### src/rtl/axi_wstrb_merge.sv
// AXI write-data byte-lane merge: accumulates strobed beats into one word and
// emits it with its cumulative byte mask. Byte overwrites within a word are flagged and counted.
module axi_wstrb_merge #(
    parameter int DATA_W        = 64,
    parameter int STRB_W        = DATA_W / 8,
    parameter bit MERGE_ON_FULL = 1'b1,
    parameter int CNT_W         = 16
) (
    input  logic              clk,
    input  logic              rst_n,
    input  logic              s_wvalid,
    output logic              s_wready,
    input  logic [DATA_W-1:0] s_wdata,
    input  logic [STRB_W-1:0] s_wstrb,
    input  logic              s_wlast,
    input  logic              flush,
    output logic              m_valid,
    input  logic              m_ready,
    output logic [DATA_W-1:0] m_data,
    output logic [STRB_W-1:0] m_strb,
    output logic              m_last,
    output logic              overlap,
    output logic [CNT_W-1:0]  overlap_cnt
);

    typedef enum logic [1:0] {
        EMPTY = 2'd0,
        ACCUM = 2'd1,
        HOLD  = 2'd2
    } state_t;

    state_t             r_state;
    state_t             w_state_nxt;
    logic [DATA_W-1:0]  r_acc_data;
    logic [STRB_W-1:0]  r_acc_mask;
    logic               r_m_valid;
    logic               r_m_last;
    logic               r_overlap;
    logic [CNT_W-1:0]   r_overlap_cnt;

    logic               w_accept;
    logic               w_handoff;
    logic               w_close;
    logic               w_hit;
    logic [STRB_W-1:0]  w_nm;
    logic [DATA_W-1:0]  w_merged;

    assign s_wready  = (r_state != HOLD);
    assign w_accept  = s_wvalid & s_wready;
    assign w_handoff = (r_state == HOLD) & m_ready;
    assign w_nm      = r_acc_mask | s_wstrb;
    assign w_hit     = |(s_wstrb & r_acc_mask);

    always_comb begin
        w_merged = r_acc_data;
        for (int i = 0; i < STRB_W; i++) begin
            if (s_wstrb[i]) begin
                w_merged[8*i +: 8] = s_wdata[8*i +: 8];
            end
        end
    end

    always_comb begin
        w_state_nxt = r_state;
        w_close     = 1'b0;
        case (r_state)
            EMPTY, ACCUM: begin
                if (w_accept) begin
                    if (s_wlast || flush || (MERGE_ON_FULL && (&w_nm))) begin
                        w_close     = 1'b1;
                        w_state_nxt = HOLD;
                    end else if (w_nm != '0) begin
                        w_state_nxt = ACCUM;
                    end else begin
                        w_state_nxt = EMPTY;
                    end
                end else if (flush && (r_state == ACCUM)) begin
                    // Flush of a partial word carries no burst framing.
                    w_close     = 1'b1;
                    w_state_nxt = HOLD;
                end
            end
            HOLD: begin
                if (m_ready) begin
                    w_state_nxt = EMPTY;
                end
            end
            default: w_state_nxt = EMPTY;
        endcase
    end

    always_ff @(posedge clk) begin
        if (!rst_n) begin
            r_state       <= EMPTY;
            r_acc_data    <= '0;
            r_acc_mask    <= '0;
            r_m_valid     <= 1'b0;
            r_m_last      <= 1'b0;
            r_overlap     <= 1'b0;
            r_overlap_cnt <= '0;
        end else begin
            r_state   <= w_state_nxt;
            r_overlap <= w_accept & w_hit;
            if (w_accept && w_hit && (r_overlap_cnt != {CNT_W{1'b1}})) begin
                r_overlap_cnt <= r_overlap_cnt + CNT_W'(1);
            end
            if (w_handoff) begin
                r_acc_data <= '0;
                r_acc_mask <= '0;
                r_m_valid  <= 1'b0;
                r_m_last   <= 1'b0;
            end else begin
                if (w_accept) begin
                    r_acc_data <= w_merged;
                    r_acc_mask <= w_nm;
                end
                if (w_close) begin
                    r_m_valid <= 1'b1;
                    r_m_last  <= w_accept & s_wlast;
                end
            end
        end
    end

    assign m_valid     = r_m_valid;
    assign m_data      = r_acc_data;
    assign m_strb      = r_acc_mask;
    assign m_last      = r_m_last;
    assign overlap     = r_overlap;
    assign overlap_cnt = r_overlap_cnt;

endmodule

### config.mk
export PLATFORM = ihp-sg13g2
export DESIGN_NAME = axi_wstrb_merge
export DESIGN_NICKNAME = d
export VERILOG_FILES = /design/src/rtl/axi_wstrb_merge.sv
export SDC_FILE = /design/constraint.sdc
export NUM_CORES = 1
export LEC_CHECK = 0
export BUFFER_PORTS_ARGS = -buffer_cell sg13g2_buf_4
export CELL_PAD_IN_SITES_DETAIL_PLACEMENT = 1
export CELL_PAD_IN_SITES_GLOBAL_PLACEMENT = 1
export CORE_UTILIZATION = 42
export DETAILED_ROUTE_END_ITERATION = 8
export HOLD_SLACK_MARGIN = 0.15
export PLACE_DENSITY_LB_ADDON = 0.1
export REMOVE_ABC_BUFFERS = 1
export SKIP_LAST_GASP = 1
export SYNTH_ARGS = -nofsm -noshare
export SYNTH_HDL_FRONTEND = slang
export SYNTH_SLANG_ARGS = --single-unit
export TNS_END_PERCENT = 10
### constraint.sdc
create_clock -name clk -period 2.25 [get_ports clk]
set_clock_uncertainty 0.15 [all_clocks]
set_input_delay 0.225 -clock clk [delete_from_list [all_inputs] [get_ports clk]]
set_output_delay 0.225 -clock clk [all_outputs]
set_load 0.02 [all_outputs]
==> results of run 1 <==
-- Yosys cell counts (all sizes together) --
master  number  share of area
dfrbpq      93           0.59
a21oi       81          0.095
nand2       78          0.073
nand3       68          0.080
buf         28          0.026
nor2        23          0.022
and2        16          0.019
inv         14         0.0098
nand4        8          0.011
and4         6          0.011
mux2         6          0.014
nor4         6         0.0084
a22oi        4         0.0056
nor3         4         0.0056
xnor2        4         0.0075
and3         3         0.0049
nand2b       3         0.0049
o21ai        3         0.0035
or2          3         0.0035
nand3b       2         0.0033
a21o         1         0.0016
a221oi       1         0.0019
tiehi        1        0.00094
-- kinds of logic after synthesis --
kind of cell              share of synthesized area
AOI/OAI and AO/OA                            0.1074
xor gates and xnor gates                   0.007491
buffers and inverters                       0.03628
DFF                                          0.5878
muxes                                       0.01405
other                                     0.0009363
and+or+nand+nor                              0.2460
-- metrics by stage --
step,instances,hold WS [ns],area [µm²],setup TNS (ns),util
floorplan,520,0.1224,8214,-12.48,-
global placement,733,0.1373,10990,0,0.6135
detailed placement,733,0.1435,10990,0,0.6135
==> results_dict.tcl, run 1 <==
set metrics [dict create \
    ios 170 \
    rows 35 \
    synth.yosys.warnings 1 \
    cts_htree_levels 4 \
    preCtsSetupSlack_ns 0.6959 \
    cts_resized 0 \
    stop_stage "clock tree synthesis" \
    cts_buffers 17 \
    port_buffers 169 \
    cts.sinks 93 \
    error "[ERROR DPL-0033] detailed placement checks failed during check placement." \
    initial_core_util 0.4328 \
    synth.distinct_cells 27 \
    hold_buffers 151 \
    ys_seq_area_frac 0.5878 \
    cts_buffer_depth 2 \
    netlist_area_um2 7751 \
    die_w_um 170.9 \
    place_congestion 0.5694 \
    syn_avg_cell_area_um2 17.00 \
    cts_root_buffer "buf_4" \
    dp_hpwl_um 16860 \
    status "did not finish" \
    postCtsSetupBuffers 0 \
    ys_ff_latch 93 \
    die_h_um 170.9 \
    syn_inst 456 \
]
==> run 2, diff against run 1 <==
CELL_PAD_IN_SITES_DETAIL_PLACEMENT = unset   (was 1)
CELL_PAD_IN_SITES_GLOBAL_PLACEMENT = unset   (was 1)
CORE_UTILIZATION = 28   (was 42)
HOLD_SLACK_MARGIN = unset   (was 0.15)
PLACE_DENSITY_LB_ADDON = 0.15   (was 0.1)
==> run 2 against run 1 <==
The flow now finishes, with violations (fanout limit). Synthesized area is the same. Synthesized cell count unchanged.
==> results_dict.tcl, run 2 <==
set metrics [dict create \
    drive_gt1_frac 0.2398 \
    die_w_um 201.4 \
    antenna-diode-count 0 \
    path_clk_slew_ns 0.03 \
    power_uw 4406 \
    worstMarginPinSlew_ns 0.5557 \
    cts_buffers 17 \
    nets 907 \
    antenna_found_initial 0 \
    hold_viol_final 0 \
    yosysTopAreaCell "dfrbpq_1" \
    critPathRequiredTime_ns 2.28 \
    worstPathArrival_ns 2.08 \
    n_tap_cell 0 \
    ys_top_cells_by_count "dfrbpq_1 (93), a21oi_1 (81), nand2_1 (78)" \
    drcViolationCount 0 \
    dp_hpwl_um 16360 \
    cts_root_buffer "buf_8" \
    routedWlPerCell_um 24.92 \
    max-cap-violations 0 \
    power.share.switching 0.1720 \
    ios 170 \
    crit_type "in -> reg" \
    syn_inst 456 \
    grt_start_max_net_pins 17 \
    grt_usage 0.07015 \
    fmax_mhz 488.0 \
    metal2_usage 0.1790 \
    slew_headroom 0.7784 \
    cts_htree_levels 4 \
    rsz0062_at_grt "no" \
    power_switching_uw 758.0 \
    die_h_um 201.4 \
    cts.sinks 93 \
    drv_fanout 1 \
    internal_power_uw 3647 \
    rows 43 \
    yosysMostFrequentCell "dfrbpq_1" \
    cts_tree "done" \
    fillers 1604 \
    grt_use_metal3 0.1075 \
    netlist_area_um2 7751 \
    netlist.area_leader.share 0.5878 \
    synth.distinct_cells 27 \
    final_common_cell "buf_4" \
    initial_core_util 0.2871 \
    worstPathMaxFanout 8 \
    ant_nets 0 \
    port_buffers 169 \
    fin_cells 830 \
    pwr-share-seq 0.535 \
    min_path_type "in -> reg" \
    largest_register_ffs 64 \
    layout.cells.most_common_list "buf_4 (170), dfrbpq_1 (93), tiehi (93), a21oi_1 (81), nand2_1 (78)" \
    finalMaxSlewViolations 0 \
    hold_start "s_wstrb[0]" \
    via_per_inst 5.125 \
    cts_buffer_depth 2 \
    start_kind "input port" \
    clk_latency_ns 0.30 \
    min_period_over_period 0.9107 \
    grt-busiest-layer "Metal2" \
    status "finished, violations left" \
    area_growth_pct 67.95 \
    synth_ff_type "dfrbpq_1" \
    wirelength_um 20680 \
    place_congestion 0.5358 \
    postCtsSetupBuffers 0 \
    grt_pass1_vias 4587 \
    p_comb_frac 0.107 \
    dp_cells 736 \
    ir_drop_v 0.002280 \
    synth.yosys.warnings 1 \
    vias 4254 \
    worstSetupStartpoint "s_wvalid" \
    ys_seq_area_frac 0.5878 \
    grt_first_pass_wirelength_um 31490 \
    synthTopCellsByArea "dfrbpq_1 (59%), a21oi_1 (9.5%), nand3_1 (8.0%)" \
    r2r_start "r_state[0]" \
    finalCriticalPeriod_ns 2.049 \
    drtIter0Drc 181 \
    setup_viol 0 \
    end_kind "flip-flop" \
    setup_tns_ns 0 \
    p_per_area_nw_per_um2 338.5 \
    failed_checks "fanout limit" \
    leakage_uw 0.9715 \
    ys_ff_latch 93 \
    die-area_um2 40550 \
    syn_avg_cell_area_um2 17.00 \
    p_clk_frac 0.358 \
    coreArea_um2 26990 \
    grt_util_metal4 0.001544 \
    grt_overflow 0 \
    drtPass1Iterations 4 \
]
==> run 2: cell counts after synthesis <==
No cell type changed its count.
==> run 2: logic make-up after synthesis <==
family,after synthesis,share of synthesized area
XOR/XNOR,4,0.007491
AO/OA/AOI/OAI,90,0.1074
multiplexers,6,0.01405
buffers and inverters,42,0.03628
flip-flops,93,0.5878
other,1,0.0009363
AND/OR/NAND/NOR,220,0.2460
==> run 2: routing by layer <==
| layer | up-vias | share of wire | routed length, µm |
|---|---|---|---|
| Metal5 | - | 0 | 0 |
| Metal3 | 67 | 0.43 | 8900 |
| Metal2 | 1879 | 0.56 | 11500 |
| Metal4 | 0 | 0.014 | 283 |
| Metal1 | 2308 | - | - |
==> run 2: area by class of cell <==
cell class | instances | area [µm²] | area share
multi-input cells | 320 | 2907 | 0.2233
tie cells | 93 | 675.0 | 0.05185
clock inverters | 3 | 16.33 | 0.001254
repair buffers | 290 | 4039 | 0.3102
inverters | 14 | 76.20 | 0.005854
flip-flops and latches | 93 | 4556 | 0.3500
clock buffers | 17 | 749.3 | 0.05756
==> run 2: repair_timing <==
| action | 4_1_cts | 5_1_grt |
|---|---|---|
| hold buffers | 74 | 0 |
| resized for setup | 0 | 0 |
| endpoints found under the setup margin | 0 | 0 |
| endpoints found under the hold margin | 68 | 0 |
==> run 2: worst max-delay path: stages <==
cell and delay [ns]:
dlygate4sd3_1 0.36, buf_4 0.12, and2_1 0.19, buf_1 0.22, buf_1 0.19, buf_1 0.21, nand3_1 0.11, dlygate4sd3_1 0.39
a21oi_1 0.07
==> run 2: power groups by stage <==
| stage | Sequential [µW] | Combinational (µW) | Clock (µW) |
|---|---|---|---|
| 5_1_grt | 2360 | 518 | 1680 |
| 4_1_cts | 2360 | 476 | 1610 |
| 6_report | 2360 | 472 | 1580 |
| 3_5_place_dp | 2380 | 395 | 0 |
| 3_3_place_gp | 2380 | 391 | 0 |
| 2_1_floorplan | 2400 | 127 | 0 |
==> run 2: path summary, 6_finish.rpt <==
path              cells after the start         end  slack [ns]
setup reg to reg                      8  m_data[27]        0.27
setup / recovery                      9  m_data[27]        0.20
hold reg to reg                       2  m_data[49]        0.15
hold / removal                        3   m_strb[0]        0.03
==> run 2: stage by stage <==
step             util  hold slack [ns]  setup slack, ns  instance area (µm²)
2_1_floorplan       -           0.1224          -0.1687                 8214
3_3_place_gp   0.4091           0.1372           0.6573                11040
3_5_place_dp   0.4091           0.1412           0.5876                11040
4_1_cts        0.4823          0.01581           0.1644                13020
5_1_grt        0.4823         0.004682          0.02079                13020
6_report       0.4823          0.02613           0.2010                13020
(Power assumes the default switching activity.)
==> run 3, diff against run 2 <==
ABC_AREA = 1   (was unset)
clock period = 1.7 ns   (was 2.25 ns; I/O delays follow)
==> run 3 against run 2 <==
The flow still finishes with violations (fanout limit). Non-clock buffer count grew 18. Hold slack better by 0.011 ns. Cell count rose by 6.1%. Critical path type is now reg -> reg. Critical endpoint is now overlap_cnt[6]. Largest power group unchanged. Highest routed layer unchanged.
==> results_dict.tcl, run 3 <==
set metrics [dict create \
    status "finished, violations left" \
    failed_checks "fanout limit" \
    drive_gt1_frac 0.2418 \
    path_clk_slew_ns 0.03 \
    place_congestion 0.5717 \
    grt_overflow 0 \
    final_util 0.4895 \
    nets 958 \
    hold_start "rst_n" \
    clk_latency_ns 0.30 \
    setup_tns_ns 0 \
    fin_cells 881 \
    fmax_mhz 602.9 \
    yosysTopAreaCell "dfrbpq_1" \
    wirelength_um 19560 \
    max_stage_delay_ns 0.20 \
    grt_pass1_vias 4515 \
    drcViolationCount 0 \
    slew_headroom 0.8464 \
    largest_register_ffs 64 \
    ant_nets 0 \
    die-area_um2 40360 \
    min_path_type "in -> reg" \
    dp_hpwl_um 15350 \
    die_h_um 200.9 \
    worstPathMaxFanout 8 \
    cts_htree_levels 4 \
    cts_root_buffer "buf_8" \
    finalCriticalPeriod_ns 1.659 \
    netlist.area_leader.share 0.5912 \
    wl_metal4_um 248 \
    rows 43 \
    crit_type "reg -> reg" \
    drt-metal2-wl_um 11060 \
    start_kind "flip-flop" \
    max-cap-violations 0 \
    synth.distinct_cells 21 \
    ys_seq_area_frac 0.5912 \
    grt_usage 0.06574 \
    dp_cells 771 \
    via_per_inst 4.729 \
    min_period_over_period 0.9757 \
    cts.sinks 93 \
    leakage_uw 0.9682 \
    port_buffers 169 \
    area_growth_pct 70.97 \
    coreArea_um2 26920 \
    drtPass1Iterations 4 \
    end_kind "flip-flop" \
    yosysMostFrequentCell "inv_1" \
    hold_viol_final 0 \
    drv_fanout 1 \
    initial_core_util 0.2863 \
    regToRegSetupSlack_ns 0.04 \
    ios 170 \
    syn_avg_cell_area_um2 16.05 \
    syn_inst 480 \
    r2r_start "overlap_cnt[2]" \
    routedWlPerCell_um 22.20 \
    ys_top_cells_by_count "inv_1 (96), dfrbpq_1 (93), a21oi_1 (85)" \
    synth_ff_type "dfrbpq_1" \
    finalMaxSlewViolations 0 \
    vias 4166 \
    cts_buffers 17 \
    synthTopCellsByArea "dfrbpq_1 (59%), a21oi_1 (10%), o21ai_1 (8.4%)" \
    rsz0062_at_grt "yes" \
    crit_top_cell "nor3_2" \
    synth.yosys.warnings 1 \
    p_per_area_nw_per_um2 469.6 \
    worstMarginPinSlew_ns 0.3852 \
    setup_viol 0 \
    worstPathArrival_ns 1.68 \
    wl_metal3_um 8245 \
    layout.cells.most_common_list "buf_4 (172), inv_1 (98), tiehi (93), dfrbpq_1 (90), a21oi_1 (85)" \
    die_w_um 200.9 \
    netlist_area_um2 7706 \
    ys_ff_latch 93 \
    critPathRequiredTime_ns 1.72 \
    cts_buffer_depth 2 \
    antenna-diode-count 0 \
    worstSetupStartpoint "overlap_cnt[2]" \
    cts_tree "done" \
    grt_first_pass_wirelength_um 29730 \
    n_tap_cell 0 \
    grt_start_max_net_pins 17 \
    antenna_found_initial 0 \
    final_common_cell "buf_4" \
    ir_drop_v 0.006883 \
    path_cells "inv_4, nor3_2, nand4_1, nor3_2, nand4_1, nor3_2, nand3_1, buf_4, nand3_1, nand2_2, nor2_2" \
    cp_slowest_cell "dfrbpq_2" \
    drtIter0Drc 114 \
]
## run 3: cell count changes in the layout (fill, tap and decap cells not counted), moves of 6 or more
cell,previous run,this run
inv_1,17,98
o21ai_1,3,71
nand2_1,78,27
nand3_1,68,23
and2_1,16,1
buf_1,38,52
xnor2_1,4,11
and4_1,6,0
mux2_1,6,0
## run 3: power breakdown
part	switching [µW]	internal, µW
Sequential	67.0	3170
Combinational	420	444
Clock	671	1410
Total	1160	5030
## run 3: timing repair
| action | CTS | global route |
|---|---|---|
| pin swaps | 6 | 6 |
| endpoints found under the setup margin | 14 | 29 |
| setup buffers | 17 | 3 |
| hold buffers | 74 | 0 |
| resized for setup | 2 | 10 |
| endpoints found under the hold margin | 77 | 0 |
## run 3: per-layer routing
layer   global-route usage  vias to the layer above  part of all wire
Metal1                   -                     2335                 -
Metal2              0.1670                     1783              0.57
Metal3              0.1021                       48              0.42
Metal4           0.0005531                        0             0.013
Metal5                   0                        -                 0
## run 3: worst max-delay path, delay by kind of cell, from the launching register on
kind | cells | cell delay (ns)
and+or+nand+nor | 9 | 1.04
DFF | 1 | 0.20
buffers and inverters | 2 | 0.16
## run 3: final cells by class
| type | count | area [µm²] |
|---|---|---|
| inverters | 97 | 535.2 |
| multi-input cells | 270 | 2464 |
| tie cells | 93 | 675.0 |
| flip-flops and latches | 93 | 4561 |
| clock inverters | 3 | 16.33 |
| repair buffers | 308 | 4173 |
| clock buffers | 17 | 749.3 |
| fillers | 1563 | 13740 |
## run 3: per-stage QoR
| step | cell area (µm²) | hold slack, ns | total power (µW) | worst slack (ns) |
|---|---|---|---|---|
| 6_report | 13170 | 0.03708 | 6186 | 0.04123 |
| 5_1_grt | 13170 | 0.02280 | 6413 | -0.07586 |
| 4_1_cts | 13150 | 0.0004492 | 6248 | -0.02568 |
| 3_5_place_dp | 11050 | 0.1308 | 4009 | -0.09749 |
| 3_3_place_gp | 11050 | 0.1276 | 3999 | 0.02992 |
| 2_1_floorplan | 8214 | 0.1058 | 3600 | -0.7451 |
## run 3: final timing paths
| kind | to | depth (start not counted) |
|---|---|---|
| max | overlap_cnt[6] | 11 |
| min | overlap_cnt[9] | 4 |
| max reg2reg | overlap_cnt[6] | 11 |
| min reg2reg | m_data[50] | 2 |
## run 3: cell families after synthesis
kind of cell              Yosys count  synth area share
and+or+nand+nor                   101            0.1102
AOI/OAI and AO/OA                 158            0.1874
buffers and inverters             116           0.08947
xor gates and xnor gates           11           0.02072
DFF                                93            0.5912
other                               1         0.0009418
==> run 4, diff against run 3 <==
MAX_ROUTING_LAYER = Metal4   (was unset)
==> run 4 against run 3 <==
The run still ends with fanout limit unresolved. Non-clock buffer count unchanged. Worst setup slack got worse by 0.0022 ns. Combinational power barely moved. Clock power is essentially flat. Critical path depth unchanged. Wire length is essentially flat. Sequential cell count did not move. Maximum frequency shrank 0.13%. Final area did not move. Highest routed layer unchanged.
==> results_dict.tcl, run 4 (synthesized netlist as in run 3, its figures left out) <==
set metrics [dict create \
    status "finished, violations left" \
    failed_checks "fanout limit" \
    grt_overflow 0 \
    min_period_over_period 0.9771 \
    final_common_cell "buf_4" \
    nets 958 \
    fmax_mhz 602.1 \
    antenna_found_initial 0 \
    rows 43 \
    n_tap_cell 0 \
    dp_cells 771 \
    slew_headroom 0.8460 \
    worstPathArrival_ns 1.69 \
    internal_power_uw 5028 \
    end_kind "flip-flop" \
    regToRegSetupSlack_ns 0.04 \
    final_util 0.4895 \
    rsz0062_at_grt "yes" \
    drtIter0Drc 110 \
    pwr-share-seq 0.523 \
    place_congestion 0.7194 \
    wirelength_um 19560 \
    p_per_area_nw_per_um2 469.5 \
    critPathRequiredTime_ns 1.72 \
    area_growth_pct 70.97 \
    r2r_start "overlap_cnt[0]" \
    cp.depth 11 \
    p_clk_frac 0.337 \
    r2r-end "overlap_cnt[6]" \
    ios 170 \
    power_uw 6186 \
    grt_first_pass_wirelength_um 29820 \
    cp_slowest_cell "dfrbpq_2" \
    antenna-diode-count 0 \
    worst_path_dominant_cell_family "simple AND/OR/NAND/NOR gates" \
    power_switching_uw 1157 \
    fin_ws_ns 0.03901 \
    worst-path-buf-inv 1 \
    worstPathMaxFanout 8 \
    p_comb_frac 0.140 \
    max-cap-violations 0 \
    setup_viol 0 \
    layout.cells.most_common_list "buf_4 (172), inv_1 (98), tiehi (93), dfrbpq_1 (90), a21oi_1 (85)" \
    initial_core_util 0.2863 \
    cts.sinks 93 \
    drcViolationCount 0 \
    grt_usage 0.09094 \
    die_w_um 200.9 \
    port_buffers 169 \
    leakage_uw 0.9682 \
    vias 4164 \
    die-area_um2 40360 \
    finalMaxSlewViolations 0 \
    coreArea_um2 26920 \
    via_per_inst 4.726 \
    fin_cells 881 \
    grt_start_max_net_pins 17 \
    cts_tree "done" \
    worstSetupStartpoint "overlap_cnt[0]" \
    min_path_type "in -> reg" \
    path_clk_slew_ns 0.03 \
    cts_htree_levels 4 \
    cts_buffer_depth 2 \
    drv_fanout 1 \
    die_h_um 200.9 \
    grt_pass1_vias 4533 \
    worstMarginPinSlew_ns 0.3862 \
    dp_hpwl_um 15350 \
    crit_type "reg -> reg" \
    power.share.switching 0.1871 \
    crit_top_cell "nor3_2" \
    path_cells "nand2_2, nor3_2, nand4_1, nor3_2, nand4_1, nor3_2, nand3_1, buf_4, nand3_1, nand2_2, nor2_2" \
    preCtsSetupSlack_ns -0.09749 \
    clk_latency_ns 0.30 \
    start_kind "flip-flop" \
    cts_root_buffer "buf_8" \
    crit_end "overlap_cnt[6]" \
    finalCriticalPeriod_ns 1.661 \
    ir_drop_v 0.006880 \
    ant_nets 0 \
    drive_gt1_frac 0.2418 \
    drtPass1Iterations 4 \
    hold_viol_final 0 \
    largest_register_ffs 64 \
    routedWlPerCell_um 22.20 \
    max_stage_delay_ns 0.19 \
    cts_buffers 17 \
    rr_worst_depth 11 \
]
## run 4: cell counts in the layout (fill, tap and decap cells not counted)
Identical to the previous run, type by type.
## run 4: layer usage
metal | vias up | track usage | wire [µm]
Metal4 | 0 | 0.0005531 | 164
Metal5 | - | - | 0
Metal2 | 1802 | 0.1673 | 11190
Metal1 | 2336 | - | -
Metal3 | 26 | 0.1020 | 8202
## run 4: power by group through the flow
stage	Combinational [µW]	Clock (µW)	Sequential, µW
floorplan	262	0	3340
global placement	741	0	3260
detailed placement	747	0	3260
CTS	863	2150	3240
global route	947	2210	3250
finish	864	2080	3240
## run 4: timing repair
action,in CTS,in global routing
endpoints found under the setup margin,14,29
hold endpoints to repair,77,0
resized for setup,2,10
pin swaps,6,6
hold buffers,74,0
setup buffers,17,3
## run 4: metrics by stage
| stage | setup TNS, ns | area, µm² | hold slack (ns) |
|---|---|---|---|
| after CTS | -0.06017 | 13150 | 0.0004492 |
| after global placement | 0 | 11050 | 0.1276 |
| after detailed placement | -0.9857 | 11050 | 0.1308 |
| final | 0 | 13170 | 0.04039 |
| after global routing | -0.9902 | 13170 | 0.02281 |
| after floorplan | -35.75 | 8214 | 0.1058 |
## run 4: area by class of cell
class,instances,area [µm²]
Fill cell,1563,13740
Sequential cell,93,4561
Timing Repair Buffer,308,4173
Multi-Input combinational cell,270,2464
Clock buffer,17,749.3
Tie cell,93,675.0
Inverter,97,535.2
Clock inverter,3,16.33
## run 4: how the worst min path moves through the flow
stage	from	to	slack, ns	cells past startpoint
floorplan	rst_n	overlap_cnt[0]	0.11	2
global placement	m_data[42]	m_data[42]	0.13	2
detailed placement	m_data[28]	m_data[28]	0.13	2
CTS	rst_n	overlap_cnt[8]	0.0004	4
global route	rst_n	overlap_cnt[9]	0.02	4
finish	s_wstrb[2]	m_data[23]	0.04	3
## run 4: worst register-to-register path: cells and delay by family, from the launching register on
family	cells	stage delay [ns]
and+or+nand+nor	10	1.07
DFF	1	0.19
buffers and inverters	1	0.13
